==> src/rtl/dmem_arb_pkg.sv <==
`default_nettype none
// ============================================================================
// dmem_arb_pkg: shared tags, access types and the read-tag record for dmem_arbiter.
// Revision: 1.0
// ============================================================================
package dmem_arb_pkg;

  localparam logic PORT0     = 1'b0;
  localparam logic PORT1     = 1'b1;
  localparam logic ACC_READ  = 1'b0;
  localparam logic ACC_WRITE = 1'b1;

  typedef struct packed {
    logic valid;
    logic port;
  } tag_t;

  function automatic logic [15:0] sat_inc16(input logic [15:0] v);
    return (v == 16'hFFFF) ? v : v + 16'd1;
  endfunction

endpackage
`default_nettype wire

==> src/rtl/dmem_arb_tagpipe.sv <==
`default_nettype none
// ============================================================================
// dmem_arb_tagpipe: DEPTH-stage {valid, port} shift register, cleared by rst.
// Revision: 1.0
// ============================================================================
module dmem_arb_tagpipe
  import dmem_arb_pkg::*;
#(
  parameter int DEPTH = 1
) (
  input  logic clk,
  input  logic rst,
  input  tag_t tag_in,
  output tag_t tag_out
);

  tag_t r_stage [DEPTH];

  always_ff @(posedge clk) begin
    if (rst) begin
      for (int i = 0; i < DEPTH; i++) r_stage[i] <= '0;
    end else begin
      r_stage[0] <= tag_in;
      for (int i = 1; i < DEPTH; i++) r_stage[i] <= r_stage[i-1];
    end
  end

  assign tag_out = r_stage[DEPTH-1];

endmodule
`default_nettype wire

==> src/rtl/dmem_arbiter.sv <==
`default_nettype none
// ============================================================================
// dmem_arbiter: round-robin sharing of one data SRAM between core and debug ports.
// Optional DMEM_ARB_PERF_EN adds saturating grant and conflict counters.
// Revision: 1.0
// ============================================================================
module dmem_arbiter
  import dmem_arb_pkg::*;
#(
  parameter int ADDR_W   = 7,
  parameter int DATA_W   = 32,
  parameter int READ_LAT = 1
) (
  input  logic              clk,
  input  logic              rst,
  input  logic              p0_req,
  input  logic              p0_we,
  input  logic [ADDR_W-1:0] p0_addr,
  input  logic [DATA_W-1:0] p0_wdata,
  output logic              p0_gnt,
  output logic              p0_rvalid,
  output logic [DATA_W-1:0] p0_rdata,
  input  logic              p1_req,
  input  logic              p1_we,
  input  logic [ADDR_W-1:0] p1_addr,
  input  logic [DATA_W-1:0] p1_wdata,
  output logic              p1_gnt,
  output logic              p1_rvalid,
  output logic [DATA_W-1:0] p1_rdata,
  output logic              CEN,
  output logic              WEN,
  output logic              OEN,
  output logic [ADDR_W-1:0] A,
  output logic [DATA_W-1:0] Data2Mem,
  input  logic [DATA_W-1:0] ReadDataMem
`ifdef DMEM_ARB_PERF_EN
  ,
  output logic [15:0]       p0_gnt_cnt,
  output logic [15:0]       p1_gnt_cnt,
  output logic [15:0]       conflict_cnt
`endif
);

  logic              r_last_gnt;
  logic [ADDR_W-1:0] r_a_hold;
  logic [DATA_W-1:0] r_d_hold;

  logic              w_p0_win;
  logic              w_p1_win;
  logic              w_gnt;
  logic              w_we;
  logic [ADDR_W-1:0] w_addr;
  logic [DATA_W-1:0] w_wdata;
  tag_t              w_tag_in;
  tag_t              w_tag_out;

  // On contention the port that did not win last time goes first.
  always_comb begin
    w_p0_win = !rst && p0_req && (!p1_req || (r_last_gnt == PORT1));
    w_p1_win = !rst && p1_req && (!p0_req || (r_last_gnt == PORT0));
    w_gnt    = w_p0_win || w_p1_win;
    w_we     = w_p1_win ? p1_we    : p0_we;
    w_addr   = w_p1_win ? p1_addr  : p0_addr;
    w_wdata  = w_p1_win ? p1_wdata : p0_wdata;
  end

  assign p0_gnt   = w_p0_win;
  assign p1_gnt   = w_p1_win;
  assign CEN      = !w_gnt;
  assign WEN      = !(w_gnt && (w_we == ACC_WRITE));
  assign OEN      = !(w_gnt && (w_we == ACC_READ));
  assign A        = rst ? '0 : (w_gnt ? w_addr  : r_a_hold);
  assign Data2Mem = rst ? '0 : (w_gnt ? w_wdata : r_d_hold);

  always_ff @(posedge clk) begin
    if (rst) begin
      r_last_gnt <= PORT1;
      r_a_hold   <= '0;
      r_d_hold   <= '0;
    end else if (w_gnt) begin
      r_last_gnt <= w_p1_win ? PORT1 : PORT0;
      r_a_hold   <= w_addr;
      r_d_hold   <= w_wdata;
    end
  end

  assign w_tag_in.valid = w_gnt && (w_we == ACC_READ);
  assign w_tag_in.port  = w_p1_win ? PORT1 : PORT0;

  dmem_arb_tagpipe #(
    .DEPTH (READ_LAT)
  ) u_tagpipe (
    .clk     (clk),
    .rst     (rst),
    .tag_in  (w_tag_in),
    .tag_out (w_tag_out)
  );

  // The tag that left the pipe steers this cycle's SRAM read data.
  assign p0_rvalid = !rst && w_tag_out.valid && (w_tag_out.port == PORT0);
  assign p1_rvalid = !rst && w_tag_out.valid && (w_tag_out.port == PORT1);
  assign p0_rdata  = p0_rvalid ? ReadDataMem : '0;
  assign p1_rdata  = p1_rvalid ? ReadDataMem : '0;

`ifdef DMEM_ARB_PERF_EN
  always_ff @(posedge clk) begin
    if (rst) begin
      p0_gnt_cnt   <= '0;
      p1_gnt_cnt   <= '0;
      conflict_cnt <= '0;
    end else begin
      if (w_p0_win)          p0_gnt_cnt   <= sat_inc16(p0_gnt_cnt);
      if (w_p1_win)          p1_gnt_cnt   <= sat_inc16(p1_gnt_cnt);
      if (p0_req && p1_req)  conflict_cnt <= sat_inc16(conflict_cnt);
    end
  end
`endif

endmodule
`default_nettype wire

==> config.mk <==
export PLATFORM = ihp-sg13g2
export DESIGN_NAME = dmem_arbiter
export DESIGN_NICKNAME = d
export VERILOG_FILES = /design/src/rtl/dmem_arb_pkg.sv /design/src/rtl/dmem_arb_tagpipe.sv /design/src/rtl/dmem_arbiter.sv
export SDC_FILE = /design/constraint.sdc
export NUM_CORES = 1
export LEC_CHECK = 0
export BUFFER_PORTS_ARGS = -buffer_cell sg13g2_buf_2
export CAP_MARGIN = 10
export CELL_PAD_IN_SITES_DETAIL_PLACEMENT = 0
export CELL_PAD_IN_SITES_GLOBAL_PLACEMENT = 1
export CORE_MARGIN = 22
export CORE_UTILIZATION = 26
export DETAILED_ROUTE_END_ITERATION = 10
export PLACE_DENSITY = 0.86
export SKIP_LAST_GASP = 1
export SLEW_MARGIN = 0
export SYNTH_ARGS = -nofsm -noshare
export SYNTH_HDL_FRONTEND = slang
export SYNTH_HIERARCHICAL = 1
export SYNTH_SLANG_ARGS = --single-unit
==> constraint.sdc <==
create_clock -name clk -period 0.8 [get_ports clk]
set_input_delay 0.08 -clock clk [delete_from_list [all_inputs] [get_ports clk]]
set_output_delay 0.08 -clock clk [all_outputs]
set_load 0.02 [all_outputs]
==> results of run 1 <==
layer usage:
layer   wire (um)  track usage
Metal2      10100        0.192
Metal3       9560        0.134
Metal4        581     0.000436
Metal5          0            0
cells by family after synthesis:
group           count (synthesis)  share of synthesized area
simple gates                  238                      0.457
buf+inv                        33                     0.0850
other cells                     2                    0.00316
compound gates                  3                    0.00593
flops                          42                      0.449
worst max-delay path, stage by stage, from the launching register on:
cell and delay, ps:
dfrbpq_1 190, nor2b_2 110, nor2b_2 160, buf_8 120
buf_8 80, and2_2 110, buf_8 90
synth_stat cells:
master and number:
nand3_1 117, and2_1 67, dfrbpq_1 42, nand2_1 40
buf_2 14, buf_1 8, buf_8 7, nor2b_1 6
buf_4 2, inv_1 2, nand2b_1 2, nor2_1 2
o21ai_1 2, tiehi 2, a21oi_1 1, and3_1 1
nor3_1 1, nor3_2 1, or3_1 1
state kept, by name (all words and copies together), names as in the netlist:
signal	flops
r_d_hold	32
r_a_hold	7
u_tagpipe/r_stage	2
r_last_gnt	1
power by group through the flow:
stage	sequential, mW	clock (mW)	combinational [mW]
after floorplan	3.07	0	0.397
after global placement	3.07	0	0.882
after detailed placement	3.08	0	0.898
after CTS	3.04	0.998	1.03
after global routing	3.04	1.08	1.26
final	3.04	0.953	1.18
per-stage QoR:
stage | hold slack, ps | setup slack [ps] | setup TNS (ps) | cell area [sq um] | instances
finish | 27.0 | -371 | -35140 | 9610 | 669
global route | 1.00 | -439 | -45070 | 9610 | 669
CTS | 13.1 | -354 | -35060 | 8970 | 661
detailed placement | 267 | -254 | -12360 | 7330 | 611
global placement | 259 | -116 | -7650 | 7330 | 610
floorplan | 133 | -37.5 | -1450 | 4950 | 358
path summary, 6_finish.rpt:
kind / startpoint / endpoint / cells after the start
worst max-delay path: u_tagpipe/r_stage[0][1]$_SDFF_PP0_ / p0_rdata[16] / 6
worst min-delay path: rst / u_tagpipe/r_stage[0][1]$_SDFF_PP0_ / 2
worst max register to register: r_last_gnt$_SDFFE_PP1P_ / r_d_hold[17]$_DFF_P_ / 9
worst min register to register: r_d_hold[5]$_DFF_P_ / r_d_hold[5]$_DFF_P_ / 2
area by class of cell:
type	count	share of cell area
Timing Repair Buffer	327	0.507
Multi-Input combinational cell	241	0.229
Tie cell	42	0.0317
Sequential cell	42	0.214
Inverter	2	0.00113
Clock inverter	6	0.00340
Clock buffer	9	0.0136
timing repair:
action                     in CTS  in global routing
setup buffers                  39                 38
resized for setup             101                 63
pin swaps                     101                 70
setup endpoints to repair     135                148
==> metrics.cfg, run 1 <==
[run_status]
outcome = finished with violations
violations = negative setup slack

[clock_network]
h-tree-depth = 3
cts.sink_count = 42
clockBufferDepth = 2
ctsHoldBuffers = 0
cts.clk_slew.worst_paths_ps = 50
numCtsBuffers = 9
cts_tree = built
clock_latency_ps = 230
clockRootBuffer = buf_4

[yosys]
syn_avg_cell_area_sq_um = 14.4
yosysTopAreaCell = dfrbpq_1
ys_ff_latch = 42
ys_seq_area_frac = 0.449
synth_area_sq_um = 4590
yosysUniqueCellTypes = 19
ys_warn_count = 4
synth.top_cell.area_share = 0.449
syn_inst = 318
synth.top_cells.by_area = dfrbpq_1 (45%), nand3_1 (23%), and2_1 (13%)

[timing]
drv_fanout = 0
tightest_slew_ps = 160
slew_violations = 0
setup-violations-final = 137
fmax_mhz = 854
fin_crit_sh = 1.46
slew_headroom = 0.936
fin_crit_ps = 1170
grt_setup_unrepaired = true
finClkSkew_ps = 6.88
finalHoldViolCount = 0
setup_ws_ps = -371

[placement]
io_buffers = 225
gp_congestion = 0.646
place_hpwl_um = 14800

[setup_path]
ff2ff_setup_slack_ps = -190
cp_max_fo = 6
critical_path_arrival_ps = 1090
criticalPathCategory = flip-flop to primary output
critPathLaunchType = flip-flop
cp-end-kind = primary output
cp.required_ps = 720

[power_and_ir_drop]
comb_power_share = 0.228
ir_drop_v = 0.00823
finalPower_mw = 5.17
p_leak_nw = 594
switchingPower_mw = 1.07
power_density_nw_per_um2 = 539
p_sw_frac = 0.207
clkPwrFrac = 0.184
intPower_mw = 4.10
seqPwrFrac = 0.587

[routing]
totalWireLength_um = 20300
post_drt_wl_per_cell_um = 30.3
drc_errors = 0
routed_via_density = 5.06
ant_nets = 0
first_pass_iters = 4
vias = 3384
drt_iter0_drc = 122

[flow_run]
max-cap-violations = 0

[finish]
nFillCells = 874
layout_common_cells = buf_2 (164), nand3_1 (117), buf_8 (98)
n_antenna_cell = 0
multi_input_area_sq_um = 2200
drive_above_1_share = 0.483
final-seq-area_sq_um = 2060
final_common_cell = buf_2
areaGrowthSynthToFinish_pct = 109
final_nets = 781
final_core_util = 0.564

[die]
num_rows = 34
io_pins = 226
tap_cells = 0
core_sq_um = 17000
initial_core_util = 0.269
die_area_sq_um = 31300
die_y_um = 177
die_width_um = 177

[global_route]
antenna_found_initial = 0
grt_pass1_vias = 3424
grt_max_degree = 9
grt-ovfl-total = 0
grt_use_total = 0.0800
grt_pass1_wl_um = 27100

[min_path]
hp-class = primary input to flip-flop

No activity file was read; power rests on OpenSTA's default activity.
==> run 2: changes to the inputs <==
Settings changed: PLACE_DENSITY 0.86 to 0.77.
==> run 2 against run 1 <==
Effect of this change:
- the run still ends with negative setup slack unresolved
- core utilization is 0.76 points lower
- combinational power is 3% lower
- cell area is 1.3% lower
- clock-buffer cell count stayed put
- flip-flop and latch count stayed put
- total power is 1.4% lower
- largest power group unchanged
==> metrics.cfg, run 2 (synthesis gave the netlist of run 1 again) <==
[finish]
biggestRegsByFlops = r_d_hold (32), r_a_hold (7), u_tagpipe/r_stage (2)
n_antenna_cell = 0  ; unchanged
regMostFlops = r_d_hold
final_nets = 780  ; -0.13%
final_common_cell = buf_2
drive_above_1_share = 0.476  ; -0.00676
largest_reg_flops = 32  ; unchanged
stdcell_count = 668  ; -0.15%
nFillCells = 930  ; +6.4%
areaGrowthSynthToFinish_pct = 107
layout_common_cells = buf_2 (172), nand3_1 (117), buf_8 (95)

[run_status]
violations = negative setup slack
outcome = finished with violations

[placement]
gp_congestion = 0.626  ; -3.2%
io_buffers = 225  ; unchanged
place_hpwl_um = 14000  ; -5.4%
place_ws_ps = -162  ; +91.9 ps
place_inst = 608  ; -0.49%

[setup_path]
cp-endpoint = p0_rdata[8]
reg2reg_from = r_last_gnt$_SDFFE_PP1P_
critPathLaunchType = flip-flop
ff2ff_setup_slack_ps = -170  ; +20 ps
cp-end-kind = primary output
cp_max_fo = 7  ; +1
r2r_end = r_d_hold[11]$_DFF_P_
startpoint = u_tagpipe/r_stage[0][1]$_SDFF_PP0_
cp.required_ps = 720  ; about the same
criticalPathCategory = flip-flop to primary output
reg2reg_depth = 8  ; -1
critical_path_arrival_ps = 1080  ; about the same

[timing]
fin_crit_sh = 1.45  ; -0.0125
setup_ws_ps = -361  ; +10.0 ps
slew_headroom = 0.948  ; +0.0117
grt_setup_unrepaired = true
finalHoldViolCount = 0  ; unchanged
finClkSkew_ps = 5.40  ; -1.48 ps
setup_tns_ps = -32600  ; +2540 ps
fin_crit_ps = 1160  ; -10.0 ps
tightest_slew_ps = 131  ; -29.4 ps
drv_fanout = 0  ; unchanged
setup-violations-final = 140  ; +2.2%
slew_violations = 0  ; unchanged
fmax_mhz = 861  ; +0.86%

[routing]
vias = 3386  ; +0.059%
post_drt_wl_per_cell_um = 30.1  ; -0.84%
routed_via_density = 5.07  ; +0.21%
drc_errors = 0  ; unchanged
totalWireLength_um = 20100  ; -0.99%
drt_iter0_drc = 178  ; +46%
first_pass_iters = 4  ; unchanged
ant_nets = 0  ; unchanged

[global_route]
grt_pass1_wl_um = 27500  ; +1.8%
grt-ovfl-total = 0  ; unchanged
grt_use_total = 0.0815  ; +0.00149
grt_pass1_vias = 3520  ; +2.8%
antenna_found_initial = 0  ; unchanged
grt_max_degree = 9  ; unchanged

[die]
io_pins = 226  ; unchanged
core_sq_um = 17000  ; unchanged
initial_core_util = 0.269  ; unchanged
die_y_um = 177  ; unchanged
tap_cells = 0  ; unchanged
die_area_sq_um = 31300  ; unchanged
num_rows = 34  ; unchanged
die_width_um = 177  ; unchanged

[power_and_ir_drop]
p_sw_frac = 0.204  ; -0.00317
seqPwrFrac = 0.596  ; +0.009
power_density_nw_per_um2 = 539  ; about the same
clkPwrFrac = 0.182  ; -0.002
comb_power_share = 0.223  ; -0.005
p_leak_nw = 590  ; -0.64%
ir_drop_v = 0.0104  ; +26%
switchingPower_mw = 1.04  ; -2.9%
intPower_mw = 4.06  ; -0.97%

[min_path]
hp-class = primary input to flip-flop

[clock_network]
h-tree-depth = 3  ; unchanged
numCtsBuffers = 9  ; unchanged
cts_tree = built
clock_latency_ps = 220  ; about the same
ctsHoldBuffers = 0  ; unchanged
cts.clk_slew.worst_paths_ps = 50  ; about the same
clockRootBuffer = buf_4
clockBufferDepth = 2  ; unchanged
cts.sink_count = 42  ; unchanged

[flow_run]
max-cap-violations = 0  ; unchanged

==> run 2: cell count changes in the layout (fill, tap and decap cells not counted), sizes merged <==
cell  previous run  this run
buf            336       335
==> run 2: worst min path at each step <==
stage	depth (start not counted)	slack, ps	endpoint	start
3_5_place_dp	2	290	r_last_gnt$_SDFFE_PP1P_	rst
5_1_grt	2	30	r_last_gnt$_SDFFE_PP1P_	rst
4_1_cts	2	40	r_last_gnt$_SDFFE_PP1P_	rst
3_3_place_gp	2	280	r_last_gnt$_SDFFE_PP1P_	rst
6_report	2	50	r_last_gnt$_SDFFE_PP1P_	rst
2_1_floorplan	1	130	u_tagpipe/r_stage[0][0]$_SDFF_PP0_	rst
==> run 2: stage by stage <==
stage                     area (sq um)  power, mW   util  hold WS (ps)
after floorplan                   4950       3.46      -           133
after global placement            7360       3.96  0.432           281
after detailed placement          7360       3.97  0.432           285
after CTS                         9290       5.11  0.546          41.8
after global routing              9480       5.34  0.557          30.6
final                             9480       5.10  0.557          54.7
==> run 2: per-layer routing <==
layer,share of wire,up-vias,routed length (um),GRT usage
Metal5,0,-,0,0
Metal3,0.47,106,9430,0.134
Metal1,-,1751,-,-
Metal2,0.49,1529,9920,0.192
Metal4,0.037,0,733,0.00713
==> run 2: repair_timing <==
action,4_1_cts,5_1_grt
endpoints found under the hold margin,0,0
endpoints found under the setup margin,140,148
pin swaps,124,22
setup buffers,62,33
resized for setup,106,39
==> run 2: cell type report <==
cell class / count / area [sq um] / share of cell area
clock inverter: 6 / 32.7 / 0.00345
timing repair buffer: 326 / 4750 / 0.502
multi-input combinational: 241 / 2180 / 0.231
sequential: 42 / 2060 / 0.217
inverter: 2 / 10.9 / 0.00115
tie: 42 / 305 / 0.0322
clock buffer: 9 / 131 / 0.0138
==> run 2: worst max-delay path: stages, from the launching register on <==
cell and delay (ps):
dfrbpq_1 170, nor2b_2 100, nor2b_2 160, buf_8 120, buf_1 100, and2_1 120, buf_8 90
==> run 2: power groups by stage <==
stage / sequential, mW / combinational [mW] / clock, mW
floorplan: 3.07 / 0.397 / 0
global placement: 3.07 / 0.893 / 0
detailed placement: 3.07 / 0.896 / 0
CTS: 3.04 / 1.09 / 0.973
global route: 3.04 / 1.22 / 1.07
finish: 3.04 / 1.14 / 0.928
==> run 3: changes to the inputs <==
Settings changed: HOLD_SLACK_MARGIN set to 0.08, RECOVER_POWER set to 100.
==> run 3 against run 2 <==
Effect of this change:
- the flow still finishes with violations (negative setup slack)
- clock skew hardly changed
- clock power hardly changed
- die area stayed put
- cell area is 0.15% higher
- worst setup slack hardly changed
- routed wire length is 0.11% higher
- via count is 0.30% lower
- combinational power hardly changed
- flip-flop and latch count stayed put
- total power hardly changed
- first-iteration DRC count is 4.5% higher
- critical path depth stayed put
- largest power group unchanged
==> metrics.cfg, run 3 (synthesis gave the netlist of run 1 again) <==
[run_status]
outcome = finished with violations
violations = negative setup slack

[timing]
fin_crit_ps = 1160  ; -0.185 ps
setup_ws_ps = -361  ; +0.185 ps
grt_setup_unrepaired = true
finClkSkew_ps = 5.43  ; +0.0240 ps
fin_crit_sh = 1.45  ; about the same
drv_fanout = 0  ; unchanged
slew_headroom = 0.948  ; about the same
setup_tns_ps = -32900  ; -294 ps
fmax_mhz = 861  ; about the same
finalHoldViolCount = 0  ; unchanged
slew_violations = 0  ; unchanged
tightest_slew_ps = 130  ; -1.31 ps
setup-violations-final = 142  ; +1.4%

[global_route]
grt-ovfl-total = 0  ; unchanged
antenna_found_initial = 0  ; unchanged
grt_pass1_vias = 3523  ; +0.085%
grt_pass1_wl_um = 27600  ; +0.13%
grt_use_total = 0.0815  ; +0.0000951
grt_max_degree = 9  ; unchanged

[die]
num_rows = 34  ; unchanged
io_pins = 226  ; unchanged
initial_core_util = 0.269  ; unchanged
core_sq_um = 17000  ; unchanged
die_area_sq_um = 31300  ; unchanged
tap_cells = 0  ; unchanged
die_width_um = 177  ; unchanged
die_y_um = 177  ; unchanged

[finish]
fin_area_sq_um = 9490  ; +0.15%
layout_common_cells = buf_2 (171), nand3_1 (117), buf_8 (95)
largest_reg_flops = 32  ; unchanged
final_common_cell = buf_2
nFillCells = 930  ; unchanged
final_nets = 781  ; +0.13%
drive_above_1_share = 0.474  ; -0.00221
n_antenna_cell = 0  ; unchanged
areaGrowthSynthToFinish_pct = 107
biggestRegsByFlops = r_d_hold (32), r_a_hold (7), u_tagpipe/r_stage (2)
regMostFlops = r_d_hold

[clock_network]
cts_tree = built
clock_latency_ps = 220  ; about the same
cts.sink_count = 42  ; unchanged
clockRootBuffer = buf_4
clockBufferDepth = 2  ; unchanged
ctsHoldBuffers = 1  ; +1
cts.clk_slew.worst_paths_ps = 50  ; about the same
numCtsBuffers = 9  ; unchanged
h-tree-depth = 3  ; unchanged

[routing]
vias = 3376  ; -0.30%
totalWireLength_um = 20100  ; +0.11%
routed_via_density = 5.05  ; -0.44%
drt_iter0_drc = 186  ; +4.5%
ant_nets = 0  ; unchanged
first_pass_iters = 4  ; unchanged
drc_errors = 0  ; unchanged
post_drt_wl_per_cell_um = 30.0  ; about the same

[setup_path]
crit_family = simple AND/OR/NAND/NOR gates
criticalPathCategory = flip-flop to primary output
worst-path-buf-inv = 3  ; unchanged
slowest_stage = dfrbpq_1
critical_path_arrival_ps = 1080  ; about the same
cp_max_fo = 7  ; unchanged
cp-end-kind = primary output
crit_chain = nor2b_2 -> nor2b_2 -> buf_8 -> buf_1 -> and2_1 -> buf_8
cp.required_ps = 720  ; about the same
slowest_delay_ps = 170  ; about the same
critPathLaunchType = flip-flop

[placement]
gp_congestion = 0.626  ; unchanged
place_hpwl_um = 14000  ; unchanged
dpl_cell_area_sq_um = 7360  ; unchanged
io_buffers = 225  ; unchanged

[power_and_ir_drop]
p_leak_nw = 589  ; -0.14%
power_density_nw_per_um2 = 538  ; about the same
ir_drop_v = 0.0104  ; about the same

[flow_run]
max-cap-violations = 0  ; unchanged

[min_path]
hp-class = primary input to flip-flop

[run 3: routing by layer]
layer,global-route usage,vias up,wire length [um]
Metal5,0,-,9
Metal4,0.00771,4,686
Metal3,0.134,96,9460
Metal2,0.192,1524,9950
Metal1,-,1752,-
[run 3: per-stage QoR]
step           hold slack, ps  setup slack (ps)  cells  total power, mW  utilization
2_1_floorplan             133             -37.5    358             3.46            -
3_3_place_gp              281              -123    608             3.96        0.432
3_5_place_dp              285              -162    608             3.97        0.432
4_1_cts                  51.6              -337    681             5.11        0.547
5_1_grt                  51.4              -431    669             5.34        0.557
6_report                 71.5              -361    669             5.11        0.557
[run 3: path summary, 6_finish.rpt]
kind	from	end	slack [ps]	cells after the start
worst max-delay path	u_tagpipe/r_stage[0][1]$_SDFF_PP0_	p0_rdata[8]	-360	6
worst min-delay path	p0_addr[6]	r_a_hold[6]$_DFF_P_	70	3
worst max register to register	r_last_gnt$_SDFFE_PP1P_	r_d_hold[11]$_DFF_P_	-170	8
worst min register to register	r_d_hold[8]$_DFF_P_	r_d_hold[8]$_DFF_P_	330	2
[run 3: timing repair]
action	in CTS	in global routing
hold endpoints to repair	16	5
gates resized for setup	106	39
pin swaps	124	22
setup buffers	62	33
endpoints found under the setup margin	140	148
[run 3: tightest hold or removal path: cells and delay by family]
kind	cells	cell delay (ps)
buffers and inverters	1	60
and+or+nand+nor	2	110
[run 3: layout make-up]
cell class,instances,area [sq um],share of cell area
timing repair buffer,327,4770,0.502
clock buffer,9,131,0.0138
multi-input combinational,241,2180,0.230
sequential,42,2060,0.217
tie,42,305,0.0321
inverter,2,10.9,0.00115
clock inverter,6,32.7,0.00344
[run 3: report_power, final]
group | switching [mW] | total, mW | internal (mW)
registers | 0.0256 | 3.04 | 3.01
clock network | 0.491 | 0.928 | 0.436
logic | 0.527 | 1.14 | 0.612
